==> src/rtl/rr_enc_arbiter_if.sv <==
// Request/grant bundle between eight requesters and the round-robin arbiter.
// The arbiter connects through the slave modport; the requester side uses master.
interface rr_enc_arbiter_if;
    logic [7:0] req;
    logic       done;
    logic [7:0] gnt;
    logic [2:0] gnt_idx;
    logic       gnt_valid;
    logic       timeout;

    modport master (
        output req,
        output done,
        input  gnt,
        input  gnt_idx,
        input  gnt_valid,
        input  timeout
    );

    modport slave (
        input  req,
        input  done,
        output gnt,
        output gnt_idx,
        output gnt_valid,
        output timeout
    );
endinterface

==> src/rtl/rr_enc_arbiter.sv <==
// Eight-way round-robin arbiter with one-hot and encoded grant outputs,
// grant hold until release, and a hold-time watchdog.
module rr_enc_arbiter #(
    parameter int unsigned MAX_HOLD = 16
) (
    input logic               clk,
    input logic               rst,
    rr_enc_arbiter_if.slave   bus
);

    localparam int unsigned HoldW = (MAX_HOLD > 1) ? $clog2(MAX_HOLD) : 1;

    typedef enum logic [0:0] {StIdle, StGrant} state_e;

    state_e           state;
    logic [2:0]       ptr;
    logic [HoldW-1:0] hold_cnt;
    logic [7:0]       gnt;
    logic [2:0]       gnt_idx;
    logic             gnt_valid;
    logic             timeout;

    logic             found;
    logic [2:0]       winner;
    logic [2:0]       cand;
    logic             rel;
    logic             wdog;

    // Rotating priority scan starting at ptr; the first requester found wins.
    always_comb begin
        found  = 1'b0;
        winner = ptr;
        cand   = ptr;
        for (int i = 0; i < 8; i++) begin
            cand = ptr + 3'(i);
            if (!found && bus.req[cand]) begin
                found  = 1'b1;
                winner = cand;
            end
        end
    end

    // A withdrawn request counts as a release, and any release beats the watchdog.
    assign rel  = bus.done || !bus.req[gnt_idx];
    assign wdog = (hold_cnt == HoldW'(MAX_HOLD - 1));

    always_ff @(posedge clk or posedge rst) begin
        if (rst) begin
            state     <= StIdle;
            ptr       <= 3'd0;
            hold_cnt  <= '0;
            gnt       <= 8'h00;
            gnt_idx   <= 3'd0;
            gnt_valid <= 1'b0;
            timeout   <= 1'b0;
        end else begin
            timeout <= 1'b0;
            case (state)
                StIdle: begin
                    if (found) begin
                        gnt       <= 8'b1 << winner;
                        gnt_idx   <= winner;
                        gnt_valid <= 1'b1;
                        ptr       <= winner + 3'd1;
                        hold_cnt  <= '0;
                        state     <= StGrant;
                    end
                end
                StGrant: begin
                    if (rel || wdog) begin
                        gnt       <= 8'h00;
                        gnt_idx   <= 3'd0;
                        gnt_valid <= 1'b0;
                        timeout   <= !rel;
                        state     <= StIdle;
                    end else begin
                        hold_cnt <= hold_cnt + 1'b1;
                    end
                end
                default: state <= StIdle;
            endcase
        end
    end

    assign bus.gnt       = gnt;
    assign bus.gnt_idx   = gnt_idx;
    assign bus.gnt_valid = gnt_valid;
    assign bus.timeout   = timeout;

endmodule
==> src/flat_wrapper.sv <==
// flat-port wrapper written by rule: the top's interface ports become plain ports
module rr_enc_arbiter_flat 
#(
    parameter int unsigned MAX_HOLD = 16
)
  (clk, rst, bus_req, bus_done, bus_gnt, bus_gnt_idx, bus_gnt_valid, bus_timeout);
  rr_enc_arbiter_if bus_i ();
  input logic clk;
  input logic rst;
  input wire logic [$bits(bus_i.req)-1:0] bus_req;
  input wire logic [$bits(bus_i.done)-1:0] bus_done;
  output wire logic [$bits(bus_i.gnt)-1:0] bus_gnt;
  output wire logic [$bits(bus_i.gnt_idx)-1:0] bus_gnt_idx;
  output wire logic [$bits(bus_i.gnt_valid)-1:0] bus_gnt_valid;
  output wire logic [$bits(bus_i.timeout)-1:0] bus_timeout;
  assign bus_i.req = bus_req;
  assign bus_i.done = bus_done;
  assign bus_gnt = bus_i.gnt;
  assign bus_gnt_idx = bus_i.gnt_idx;
  assign bus_gnt_valid = bus_i.gnt_valid;
  assign bus_timeout = bus_i.timeout;
  rr_enc_arbiter #(.MAX_HOLD(MAX_HOLD)) u_core (.clk(clk), .rst(rst), .bus(bus_i));
endmodule
==> config.mk <==
export PLATFORM = ihp-sg13g2
export DESIGN_NAME = rr_enc_arbiter_flat
export DESIGN_NICKNAME = d
export VERILOG_FILES = /design/src/rtl/rr_enc_arbiter_if.sv /design/src/rtl/rr_enc_arbiter.sv /design/src/flat_wrapper.sv
export SDC_FILE = /design/constraint.sdc
export NUM_CORES = 1
export LEC_CHECK = 0
export BUFFER_PORTS_ARGS = -buffer_cell sg13g2_buf_1
export CORE_UTILIZATION = 30
export CTS_BUF_LIST = sg13g2_buf_4 sg13g2_buf_8 sg13g2_buf_16
export DETAILED_ROUTE_END_ITERATION = 10
export PLACE_DENSITY = 0.49
export SETUP_SLACK_MARGIN = 0.15
export SLEW_MARGIN = 20
export SYNTH_ARGS = -nofsm -noshare
export SYNTH_HDL_FRONTEND = slang
export SYNTH_SLANG_ARGS = --single-unit
==> constraint.sdc <==
create_clock -name clk -period 3.5 [get_ports clk]
set_clock_uncertainty 0.1 [all_clocks]
set_input_delay 0.35 -clock clk [delete_from_list [all_inputs] [get_ports clk]]
set_output_delay 0.35 -clock clk [all_outputs]
set_load 0.005 [all_outputs]
==> Word-level counts from Yosys, hierarchy flattened <==
Index checks and enable logic that the tools add are counted.
{ "classes": {"addsub": 9, "magnitude_cmp": 9, "n_eq_ne": 4, "shift": 1, "n_mux": 50, "bitwise_logic": 1, "reduce_logical": 21} }
{ "ops": {"columns": ["operator", "n"], "rows": [
  ["$lt A3 B4 Y1 const B", 9],
  ["$bmux W1 S3", 9],
  ["$mux W3", 9],
  ["$mux W1", 23],
  ["$mux W8", 2],
  ["$pmux W8 S2", 1],
  ["$add A3 B3 Y3 const B", 4],
  ["$logic_not A1 Y1", 9],
  ["$mux W4", 2],
  ["$pmux W4 S2", 1],
  ["$shl A1 B3 Y8 const A", 1],
  ["$logic_and A1 B1 Y1", 7],
  ["$add A3 B1 Y3 const B", 2],
  ["$add A3 B2 Y3 const B", 2],
  ["$pmux W3 S2", 1],
  ["$reduce_and A2 Y1", 3],
  ["$add A4 B1 Y4 const B", 1],
  ["$eq A4 B4 Y1 const B", 1],
  ["$ne A2 B2 Y1 const B", 2],
  ["$pmux W1 S2", 2],
  ["$logic_or A1 B1 Y1", 2],
  ["$ne A2 B1 Y1 const B", 1],
  ["$not A1 Y1", 1]
]} }
{ "word_totals": {"register_bits": 21, "in_bits": 11, "output_inout_bits": 13, "wordCells": 102} }

==> Logic depth before layout (Yosys ltp) <==
Gate-level depths: netlist of the first run.
{ "depth": {"word_depth": 27, "depth_mapped": 12, "ltp_nobuf": 8} }

==> Worst setup path before layout of the first run <==
OpenSTA, ideal clock, no wires.
{ "synth_timing": {"path_kind": "input port to flip-flop", "startpoint": "input bus_req[1]", "endpoint": "register u_core.ptr[1]", "setup_time_ns": 0.122, "arrival_ns": 1.601, "required_time_ns": 3.278, "slack_ns": 1.676, "path_stages": 9, "n_path_buf": 1, "path_cell_list": "buf_2 -> nor2b_1 -> a22oi_1 -> nand4_1 -> nor2_2 -> a22oi_1 -> xnor2_1 -> mux2_1 -> xnor2_1"} }
{ "synth_between": {"elab_chain_cells": 25, "word_cells_on_any_way": 47, "cone_classes": "add/sub (1); mux (31); reduce/logical (15)"} }
{ "synth_rtl": {"columns": ["item", "line_no", "text"], "rows": [
  ["start: declaration", "flat_wrapper.sv:10", "input wire logic [$bits(bus_i.req)-1:0] bus_req;"],
  ["$bmux W1 S3", "rr_enc_arbiter.sv:36", "if (!found && bus.req[cand]) begin"],
  ["$mux W1 (implied by the code)", "rr_enc_arbiter.sv:36", null],
  ["$mux W1", "rr_enc_arbiter.sv:36", null],
  ["$logic_not A1 Y1", "rr_enc_arbiter.sv:36", null],
  ["$logic_and A1 B1 Y1", "rr_enc_arbiter.sv:36", null],
  ["$mux W1", "rr_enc_arbiter.sv:36", null],
  ["$logic_not A1 Y1", "rr_enc_arbiter.sv:36", null],
  ["$logic_and A1 B1 Y1", "rr_enc_arbiter.sv:36", null],
  ["[9 not listed]", null, null],
  ["$mux W1", "rr_enc_arbiter.sv:36", null],
  ["$logic_not A1 Y1", "rr_enc_arbiter.sv:36", null],
  ["$logic_and A1 B1 Y1", "rr_enc_arbiter.sv:36", null],
  ["$mux W1", "rr_enc_arbiter.sv:36", null],
  ["$logic_not A1 Y1", "rr_enc_arbiter.sv:36", null],
  ["$logic_and A1 B1 Y1", "rr_enc_arbiter.sv:36", null],
  ["$mux W3 / $mux W1 (equally long branches)", "rr_enc_arbiter.sv:36", null],
  ["$add A3 B1 Y3 / $reduce_and A2 Y1 (equally long branches)", null, null],
  ["end signal: assignment", "rr_enc_arbiter.sv:64", "ptr <= winner + 3'd1;"],
  ["end: declaration", "rr_enc_arbiter.sv:16", "logic [2:0] ptr;"]
]} }
Parallel ways exist; a longest one is shown, timed or not. The select of a mux whose other input is x is not followed.
A chain may end at the register's enable or synchronous reset.

==> Worst setup path after layout of the first run <==
{ "layout_timing": {"startpoint": "register u_core.ptr[1]", "endpoint": "register u_core.ptr[1]"} }
{ "layout_between": {"elab_chain_cells": 25, "word_cells_on_any_way": 54, "cone_classes": "add/sub (8); mux (31); reduce/logical (15)"} }
{ "layout_rtl": {"columns": ["item"], "rows": [
  ["parallel branches: the longest is 25 deep, another holds $add A3 B1 Y3"]
]} }
Several ways; the timed one is not identified. The select of a mux whose other input is x is not followed.

==> results of run 1 <==
## placed cells by master, fill, tap and decap left out, types with 3 or more instances in the layout
| cell type | netlist | final |
|---|---|---|
| a21o_1 | 8 | 8 |
| a21oi_1 | 9 | 9 |
| a221oi_1 | 6 | 6 |
| a22oi_1 | 8 | 8 |
| and2_1 | 8 | 8 |
| buf_1 | 6 | 53 |
| buf_4 | 0 | 5 |
| dfrbpq_1 | 21 | 21 |
| inv_1 | 11 | 14 |
| mux2_1 | 17 | 17 |
| mux4_1 | 15 | 15 |
| nand2_1 | 33 | 33 |
| nand2b_1 | 6 | 6 |
| nand3_1 | 14 | 14 |
| nand3b_1 | 5 | 5 |
| nand4_1 | 5 | 5 |
| nor2_1 | 15 | 15 |
| nor2b_1 | 10 | 10 |
| o21ai_1 | 18 | 18 |
| or2_1 | 7 | 7 |
| xnor2_1 | 3 | 3 |
## flip-flops by register name, indices dropped and copies added (netlist names)
name and count:
u_core.bus.gnt 8, u_core.bus.gnt_idx 3, u_core.bus.gnt_valid 1, u_core.bus.timeout 1, u_core.hold_cnt 4, u_core.ptr 3, u_core.state 1
## routing by layer
| metal | global-route usage | part of all wire |
|---|---|---|
| Metal4 | 0 | 0.028 |
| Metal5 | 0 | 0 |
| Metal2 | 0.1249 | 0.52 |
| Metal3 | 0.08179 | 0.46 |
## path summary, 6_finish.rpt
path / from / end / cells past startpoint
setup / recovery: u_core.ptr[1] / u_core.ptr[1] / 10
hold / removal: u_core.bus.gnt[0] / u_core.bus.gnt[0] / 2
setup reg to reg: u_core.ptr[1] / u_core.ptr[1] / 10
hold reg to reg: u_core.bus.gnt[0] / u_core.bus.gnt[0] / 2
max in group asynchronous: rst / u_core.hold_cnt[1] / 4
min in group asynchronous: rst / u_core.bus.gnt[4] / 2
## stage by stage
stage | std cells | area, um2
after floorplan | 250 | 3839
after global routing | 292 | 4035
after detailed placement | 284 | 3946
after CTS | 292 | 4035
after global placement | 284 | 3946
final | 292 | 4035
## power groups by stage
stage,clock network (uW),registers (uW),logic [uW]
final,113,493,1090
after global placement,0,498,1100
after detailed placement,0,500,1080
after CTS,116,495,1090
after global routing,127,501,1200
after floorplan,0,485,939
## critical path: cells and delay by family (launching register included)
family | cells | cell delay (ps)
XOR/XNOR | 2 | 370
flip-flops | 1 | 320
AO/OA/AOI/OAI | 2 | 200
AND/OR/NAND/NOR | 1 | 140
multiplexers | 3 | 630
buffers and inverters | 2 | 450
## final cells by class
class	instances	share of cell area
Sequential cell	21	0.2549
Clock inverter	3	0.004047
Clock buffer	5	0.01799
Multi-Input combinational cell	197	0.6084
Inverter	13	0.01933
Timing Repair Buffer	53	0.09532
## logic make-up after synthesis
| logic type | count (synthesis) | synth area share |
|---|---|---|
| compound gates | 49 | 0.1356 |
| mux | 32 | 0.2292 |
| flops | 21 | 0.2680 |
| simple gates | 113 | 0.2633 |
| buf+inv | 32 | 0.09263 |
| xor+xnor | 3 | 0.01134 |
==> impl_metrics.csv, run 1 <==
group,metric,value,unit
pwr,p_switching,679.1,uW
logic_synthesis,syn_area,3839,um2
setup_path,endpoint_kind,"register",
routing,dr.pass1.iters,4,
cts,clk_pin_slew,40,ps
final_layout,layout.nets,302,
pwr,p_per_area,420.8,nW/um2
run_status,status,"finished, final reports clean",
logic_synthesis,synth_top_area_share,0.2680,
logic_synthesis,syn_inst,250,
pwr,peakVddDrop,3.460,mV
final_layout,insertedDiodeCount,0,
logic_synthesis,syn_nets,261,
final_layout,num-fill-cells,855,
routing,drt_iter0_markers,140,
final_layout,final-seq-area,1029,um2
routing,post-route-drc-count,0,
placement,hpwlAfterDp,6399,um
logic_synthesis,synthTopCellsByArea,"dfrbpq_1, mux4_1, mux2_1",
pwr,switching_share,0.3999,
grt,antenna_found_initial,0,
sta,fin_crit_sh,0.6623,
pwr,pwr-share-seq,0.290,
logic_synthesis,synth-seq-cells,21,
final_layout,post-route-util,0.3263,
sta,setup_tns,0,ps
pwr,clock_power_share,0.066,
routing,vias_per_cell,6.853,
floorplan,placement_rows,29,
setup_path,critical_path_required,3470,ps
cts,cts_buffers,5,
logic_synthesis,netlist.top_cell.by_area,"dfrbpq_1",
sta,relSlewSlack,0.8756,
job,cap_violations,0,
sta,tightestPinTransition,312.0,ps
logic_synthesis,synth_sequential_area_ratio,0.2680,
setup_path,cp-start-kind,"register",
sta,hold_violations,0,
sta,drv_fanout,0,
setup_path,r2r_setup_slack,1180,ps
sta,hold_slack,185.5,ps
cts,cts.repair.resized,0,
setup_path,crit_type,"reg2reg",
floorplan,die_area,21940,um2
cts,cts_buffer_depth,2,
grt,grt_max_degree,9,
logic_synthesis,yosysMostFrequentCell,"nand2_1",
cts,postCtsSetupBuffers,0,
setup_path,crit_path_cell_trace,"buf_1, buf_1, mux2_1, mux4_1, a21o_1, nand4_1, a22oi_1, xnor2_1, mux2_1, xnor2_1",
setup_path,cp_max_fo,8,
final_layout,drive_gt1_frac,0.03767,
cts,clkSinkCount,21,
cts,h-tree-depth,2,
grt,grt.overflow.total,0,
placement,place_ws,1214,ps
final_layout,multi_input_area,2455,um2
routing,wl_metal3,3624,um
logic_synthesis,yosysUniqueCellTypes,31,
logic_synthesis,synth_ff_type,"dfrbpq_1",
floorplan,io_pins,24,
floorplan,start_util,0.3105,
sta,slew_violations,0,
routing,finalWirelength,7937,um
sta,max_freq,431.4,MHz
cts,clock_latency,190,ps
logic_synthesis,yosysWarnings,1,
sta,setup_violations,0,
cts,cts_hold_buf,0,
routing,num_vias,2001,
floorplan,die_h,148.1,um
routing,wl_metal4,220,um
cts,cts_root_buf,"buf_4",
sta,layout_setup_ws,1182,ps
grt,grt_pass1_wl,12870,um
floorplan,core_area,12370,um2
routing,routedWlPerCell,27.18,um
final_layout,area_growth,5.104,%
setup_path,cp_slowest_cell,"dfrbpq_1",
floorplan,die_x,148.1,um
pwr,p_comb_frac,0.643,
sta,layout_min_cycle_time,2318,ps
sta,rsz0062_at_grt,"no",
logic_synthesis,synthTopCellsByCount,"nand2_1, dfrbpq_1, o21ai_1",
setup_path,worstPathArrival,2290,ps
pwr,p_leak,0.5289,uW
logic_synthesis,syn_area_per_cell,15.36,um2
cts,tritoncts,"built",
routing,drt-metal2-wl,4092,um
routing,ant_nets,0,
pwr,p_int,1019,uW
pwr,power.total,1698,uW
worst_hold_path,holdCritPathClass,"reg2reg",
placement,port_buffers,23,
setup_path,critPathMaxStageDelay,320,ps
grt,grtUsageTotal,0.05048,
placement,finalWeightedCongestion,0.5000,
grt,first_global_vias,2077,
floorplan,taps,0,
Note: power is estimated with default switching activity, not from simulation.
==> run 2: changes to the inputs <==
--- a/config.mk
+++ b/config.mk
@@ -9,7 +9,7 @@
 export CORE_UTILIZATION = 30
 export CTS_BUF_LIST = sg13g2_buf_4 sg13g2_buf_8 sg13g2_buf_16
 export DETAILED_ROUTE_END_ITERATION = 10
-export PLACE_DENSITY = 0.49
+export PLACE_DENSITY = 0.5
 export SETUP_SLACK_MARGIN = 0.15
 export SLEW_MARGIN = 20
 export SYNTH_ARGS = -nofsm -noshare
==> constraint.sdc (replaced) <==
create_clock -name clk -period 2.1 [get_ports clk]
set_clock_uncertainty 0.1 [all_clocks]
set_input_delay 0.21 -clock clk [delete_from_list [all_inputs] [get_ports clk]]
set_output_delay 0.21 -clock clk [all_outputs]
set_load 0.005 [all_outputs]
==> impl_metrics.csv, run 2 (synthesis results as in run 1) <==
group,metric,value,unit
pwr,clock_power_share,0.058,
pwr,p_int,2057,uW
setup_path,crit_type,"reg2reg",
sta,setup_tns,0,ps
routing,dr.pass1.iters,4,
cts,cts_root_buf,"buf_4",
cts,h-tree-depth,2,
pwr,switching_share,0.3714,
pwr,p_per_area,722.9,nW/um2
pwr,p_leak,0.5067,uW
setup_path,cp-start-kind,"register",
grt,grt_max_degree,9,
sta,relSlewSlack,0.9065,
setup_path,crit_buf_inv,4,
final_layout,multi_input_area,2480,um2
job,cap_violations,0,
final_layout,layout.nets,338,
floorplan,core_area,12370,um2
placement,port_buffers,23,
sta,hold_violations,0,
setup_path,critPathMostFrequentCell,"nand4_1",
placement,dp_cells,310,
sta,slew_violations,0,
final_layout,drive_gt1_frac,0.1280,
grt,grtUsageTotal,0.05080,
final_layout,final_common_cell,"buf_1",
setup_path,cp.depth,11,
sta,tightestPinTransition,234.5,ps
final_layout,final_cell_mix,"buf_1, nand2_1, dfrbpq_1",
setup_path,crit_path_cell_trace,"buf_8, buf_1, inv_2, mux4_1, and2_1, nand4_1, a22oi_1, xnor2_1, buf_2, or4_1, nand4_1",
routing,ant_nets,0,
run_status,status,"finished, final reports clean",
floorplan,die_x,148.1,um
grt,grt_pass1_wl,13000,um
placement,finalWeightedCongestion,0.4847,
pwr,p_comb_frac,0.689,
worst_hold_path,hold_depth,3,
sta,setup_violations,0,
cts,cts_buffers,5,
grt,first_global_vias,2159,
routing,post-route-drc-count,0,
routing,routedWlPerCell,24.55,um
final_layout,largest_reg_flops,8,
final_layout,max_flop_register,"u_core.bus.gnt",
cts,cts_buffer_depth,2,
sta,drv_fanout,0,
final_layout,reg.largest.list,"u_core.bus.gnt x8, u_core.hold_cnt x4",
setup_path,cp_slowest_cell,"dfrbpq_2",
grt,grt.overflow.total,0,
setup_path,cp_max_fo,6,
final_layout,final_cell_count_no_fill,328,
floorplan,taps,0,
floorplan,die_area,21940,um2
sta,max_freq,541.5,MHz
worst_hold_path,holdCritPathClass,"in2reg",
setup_path,cp_top_family,"simple AND/OR/NAND/NOR gates",
sta,layout_min_cycle_time,1847,ps
pwr,pwr-share-seq,0.252,
sta,fin_crit_sh,0.8795,
routing,finalWirelength,8051,um
floorplan,io_pins,24,
floorplan,start_util,0.3105,
pwr,peakVddDrop,5.985,mV
floorplan,placement_rows,29,
grt,antenna_found_initial,0,
final_layout,final-seq-area,1032,um2
sta,rsz0062_at_grt,"yes",
floorplan,die_h,148.1,um
cts,clock_latency,190,ps
placement,hpwlAfterDp,6472,um
cts,clkSinkCount,21,
routing,num_vias,2079,
setup_path,critical_path_required,2060,ps
setup_path,endpoint_kind,"register",
cts,tritoncts,"built",
setup_path,worstPathArrival,1810,ps
setup_path,critPathMaxStageDelay,240,ps
pwr,p_switching,1216,uW
routing,drt_iter0_markers,139,
cts,clk_pin_slew,50,ps
setup_path,ff2ff_path_depth,11,
routing,vias_per_cell,6.338,
final_layout,num-fill-cells,842,
final_layout,insertedDiodeCount,0,
final_layout,area_growth,17.96,%
-- run 2: cell count changes in the layout (fill, tap and decap cells not counted), sizes merged --
cell,change
buf,+36
-- run 2: timing repair --
action,CTS,global route
resized for setup,2,17
setup buffers,0,10
hold buffers,0,0
endpoints found under the hold margin,0,0
endpoints found under the setup margin,2,16
pin swaps,1,10
-- run 2: final cells by class --
| class | instances | share of cell area |
|---|---|---|
| repair buffers | 89 | 0.1875 |
| flip-flops and latches | 21 | 0.2280 |
| multi-input cells | 197 | 0.5477 |
| clock inverters | 3 | 0.003606 |
| inverters | 13 | 0.01723 |
| clock buffers | 5 | 0.01603 |
-- run 2: worst reg2reg max path, stage by stage, from the launching register on --
cell and delay [ps]:
dfrbpq_2 240, buf_8 100, buf_1 110, inv_2 50
mux4_1 230, and2_1 130, nand4_1 140, a22oi_1 120
xnor2_1 150, buf_2 150, or4_1 100, nand4_1 100
-- run 2: worst paths after layout --
check / start / endpoint / slack [ps]
worst max register to register: u_core.ptr[2] / u_core.ptr[2] / 250
worst min-delay path: bus_done / u_core.bus.timeout / 110
min in group asynchronous: rst / u_core.bus.gnt[7] / 260
max in group asynchronous: rst / u_core.hold_cnt[0] / 1340
worst max-delay path: u_core.ptr[2] / u_core.ptr[2] / 250
worst min register to register: u_core.bus.gnt[7] / u_core.bus.gnt[7] / 180
-- run 2: per-layer routing --
metal / GRT usage / wire length (um) / part of all wire / vias to the layer above
Metal5: 0 / 0 / 0 / -
Metal4: 0 / 166 / 0.021 / 0
Metal3: 0.08534 / 3669 / 0.46 / 37
Metal1: - / - / - / 1093
Metal2: 0.1217 / 4216 / 0.52 / 949
-- run 2: per-stage QoR --
stage               hold slack (ps)  setup WS (ps)  utilization  power, uW  instance area, um2
global placement              171.6          142.5       0.3451       2961                4267
global route                  105.6          124.7       0.3663       3520                4529
detailed placement            176.3          166.8       0.3451       2938                4267
finish                        107.3          253.1       0.3663       3274                4529
floorplan                     161.7          325.5            -       2373                3839
CTS                           101.2          161.5       0.3529       3146                4364
-- run 2: power groups by stage --
stage	Sequential, uW	Clock [uW]	Combinational, uW
after floorplan	808	0	1560
after global placement	830	0	2130
after detailed placement	831	0	2110
after CTS	826	195	2130
after global routing	838	209	2470
final	827	190	2260
==> run 3: changes to the inputs <==
--- a/config.mk
+++ b/config.mk
@@ -5,11 +5,11 @@
 export SDC_FILE = /design/constraint.sdc
 export NUM_CORES = 1
 export LEC_CHECK = 0
-export BUFFER_PORTS_ARGS = -buffer_cell sg13g2_buf_1
 export CORE_UTILIZATION = 30
 export CTS_BUF_LIST = sg13g2_buf_4 sg13g2_buf_8 sg13g2_buf_16
 export DETAILED_ROUTE_END_ITERATION = 10
-export PLACE_DENSITY = 0.5
+export DONT_BUFFER_PORTS = 1
+export PLACE_DENSITY = 0.48
 export SETUP_SLACK_MARGIN = 0.15
 export SLEW_MARGIN = 20
 export SYNTH_ARGS = -nofsm -noshare
==> impl_metrics.csv, run 3 (synthesis results as in run 1) <==
group,metric,value,unit
run_status,status,"finished, final reports clean",
cts,h-tree-depth,2,
floorplan,placement_rows,29,
setup_path,crit_type,"reg2reg",
setup_path,worstPathArrival,1820,ps
final_layout,max_flop_register,"u_core.bus.gnt",
setup_path,cp-start-kind,"register",
floorplan,die_x,148.1,um
grt,grt_max_degree,15,
setup_path,endpoint_kind,"register",
setup_path,crit_start,"u_core.ptr[2]",
cts,cts_buffer_depth,2,
sta,drv_fanout,0,
cts,clkSinkCount,21,
placement,port_buffers,0,
final_layout,insertedDiodeCount,0,
routing,drt_iter0_markers,116,
sta,fin_crit_sh,0.8853,
worst_hold_path,hold_start,"bus_done",
sta,rsz0062_at_grt,"yes",
routing,post-route-drc-count,0,
floorplan,die_area,21940,um2
floorplan,die_h,148.1,um
final_layout,final_common_cell,"nand2_1",
routing,routedWlPerCell,29.65,um
setup_path,reg2reg_from,"u_core.ptr[2]",
sta,layout_min_cycle_time,1859,ps
floorplan,start_util,0.3105,
sta,hold_violations,0,
grt,grtUsageTotal,0.05199,
job,cap_violations,0,
grt,first_global_vias,1958,
final_layout,largest_reg_flops,8,
cts,cts_buffers,5,
final_layout,layout.nets,294,
floorplan,io_pins,24,
placement,hpwlAfterDp,6364,um
floorplan,taps,0,
routing,ant_nets,0,
cts,tritoncts,"built",
routing,dr.pass1.iters,4,
sta,layout_setup_ws,240.9,ps
routing,vias_per_cell,6.958,
final_layout,area_growth,7.514,%
sta,slew_violations,0,
grt,grt_pass1_wl,13010,um
sta,relSlewSlack,0.9043,
final_layout,drive_gt1_frac,0.1373,
sta,setup_violations,0,
worst_hold_path,holdCritPathClass,"in2reg",
sta,max_freq,537.9,MHz
final_layout,final_cell_mix,"nand2_1, buf_1, o21ai_1, dfrbpq_1, mux2_1",
placement,place_ws,120.3,ps
setup_path,cp_max_fo,5,
sta,setup_tns,0,ps
floorplan,core_area,12370,um2
placement,finalWeightedCongestion,0.4674,
sta,tightestPinTransition,240.1,ps
final_layout,reg.largest.list,"u_core.bus.gnt x8, u_core.hold_cnt x4",
routing,finalWirelength,8421,um
cts,cts_root_buf,"buf_4",
grt,antenna_found_initial,0,
grt,grt.overflow.total,0,
setup_path,critical_path_required,2060,ps
cts,clock_latency,190,ps
routing,num_vias,1976,
cts,cts_hold_buf,0,
cts,clk_pin_slew,50,ps
## run 3: critical path: stages, from the launching register on
cell and delay [ps]:
dfrbpq_2 230, buf_8 100, mux2_1 170, mux4_1 250, or2_1 160, nor4_2 160
nor3_2 90, xnor2_1 160, buf_2 120, or2_1 120, o21ai_1 80
## run 3: final cells by class
type                            instances  area [um2]
Fill cell                             834        8237
Multi-Input combinational cell        197        2478
Sequential cell                        21        1034
Timing Repair Buffer                   45       448.2
Inverter                               13       78.02
Clock buffer                            5       72.58
Clock inverter                          3       16.33
## run 3: stage by stage
step	std cells	instance area (um2)	utilization	hold WS, ps
after floorplan	250	3839	-	161.7
after CTS	273	3955	0.3199	41.56
after global placement	262	3837	0.3103	182.3
final	284	4128	0.3338	46.82
after detailed placement	262	3837	0.3103	184.8
after global routing	284	4128	0.3338	44.31
## run 3: per-layer routing
metal / vias to the layer above / routed length, um / global-route usage
Metal5: - / 0 / 0
Metal4: 0 / 156 / 0
Metal3: 39 / 3835 / 0.08550
Metal2: 940 / 4429 / 0.1270
Metal1: 997 / - / -
## run 3: worst paths after layout
check | end | slack (ps) | cells past startpoint
setup / recovery | u_core.bus.gnt[7] | 240 | 10
hold / removal | u_core.bus.timeout | 50 | 2
setup reg to reg | u_core.bus.gnt[7] | 240 | 10
hold reg to reg | u_core.hold_cnt[3] | 190 | 2
max in group asynchronous | u_core.bus.gnt[0] | 1380 | 2
min in group asynchronous | u_core.bus.gnt[4] | 220 | 1
## run 3: repair_timing
action / in CTS / in global routing
pin swaps: 3 / 14
endpoints found under the setup margin: 10 / 18
setup buffers: 3 / 11
gates cloned: 0 / 0
resized for setup: 4 / 21
Power of run 3 is left out: the tool's default activity adds up to more than one toggle a clock period on the data nets, which glitch-free logic cannot reach.
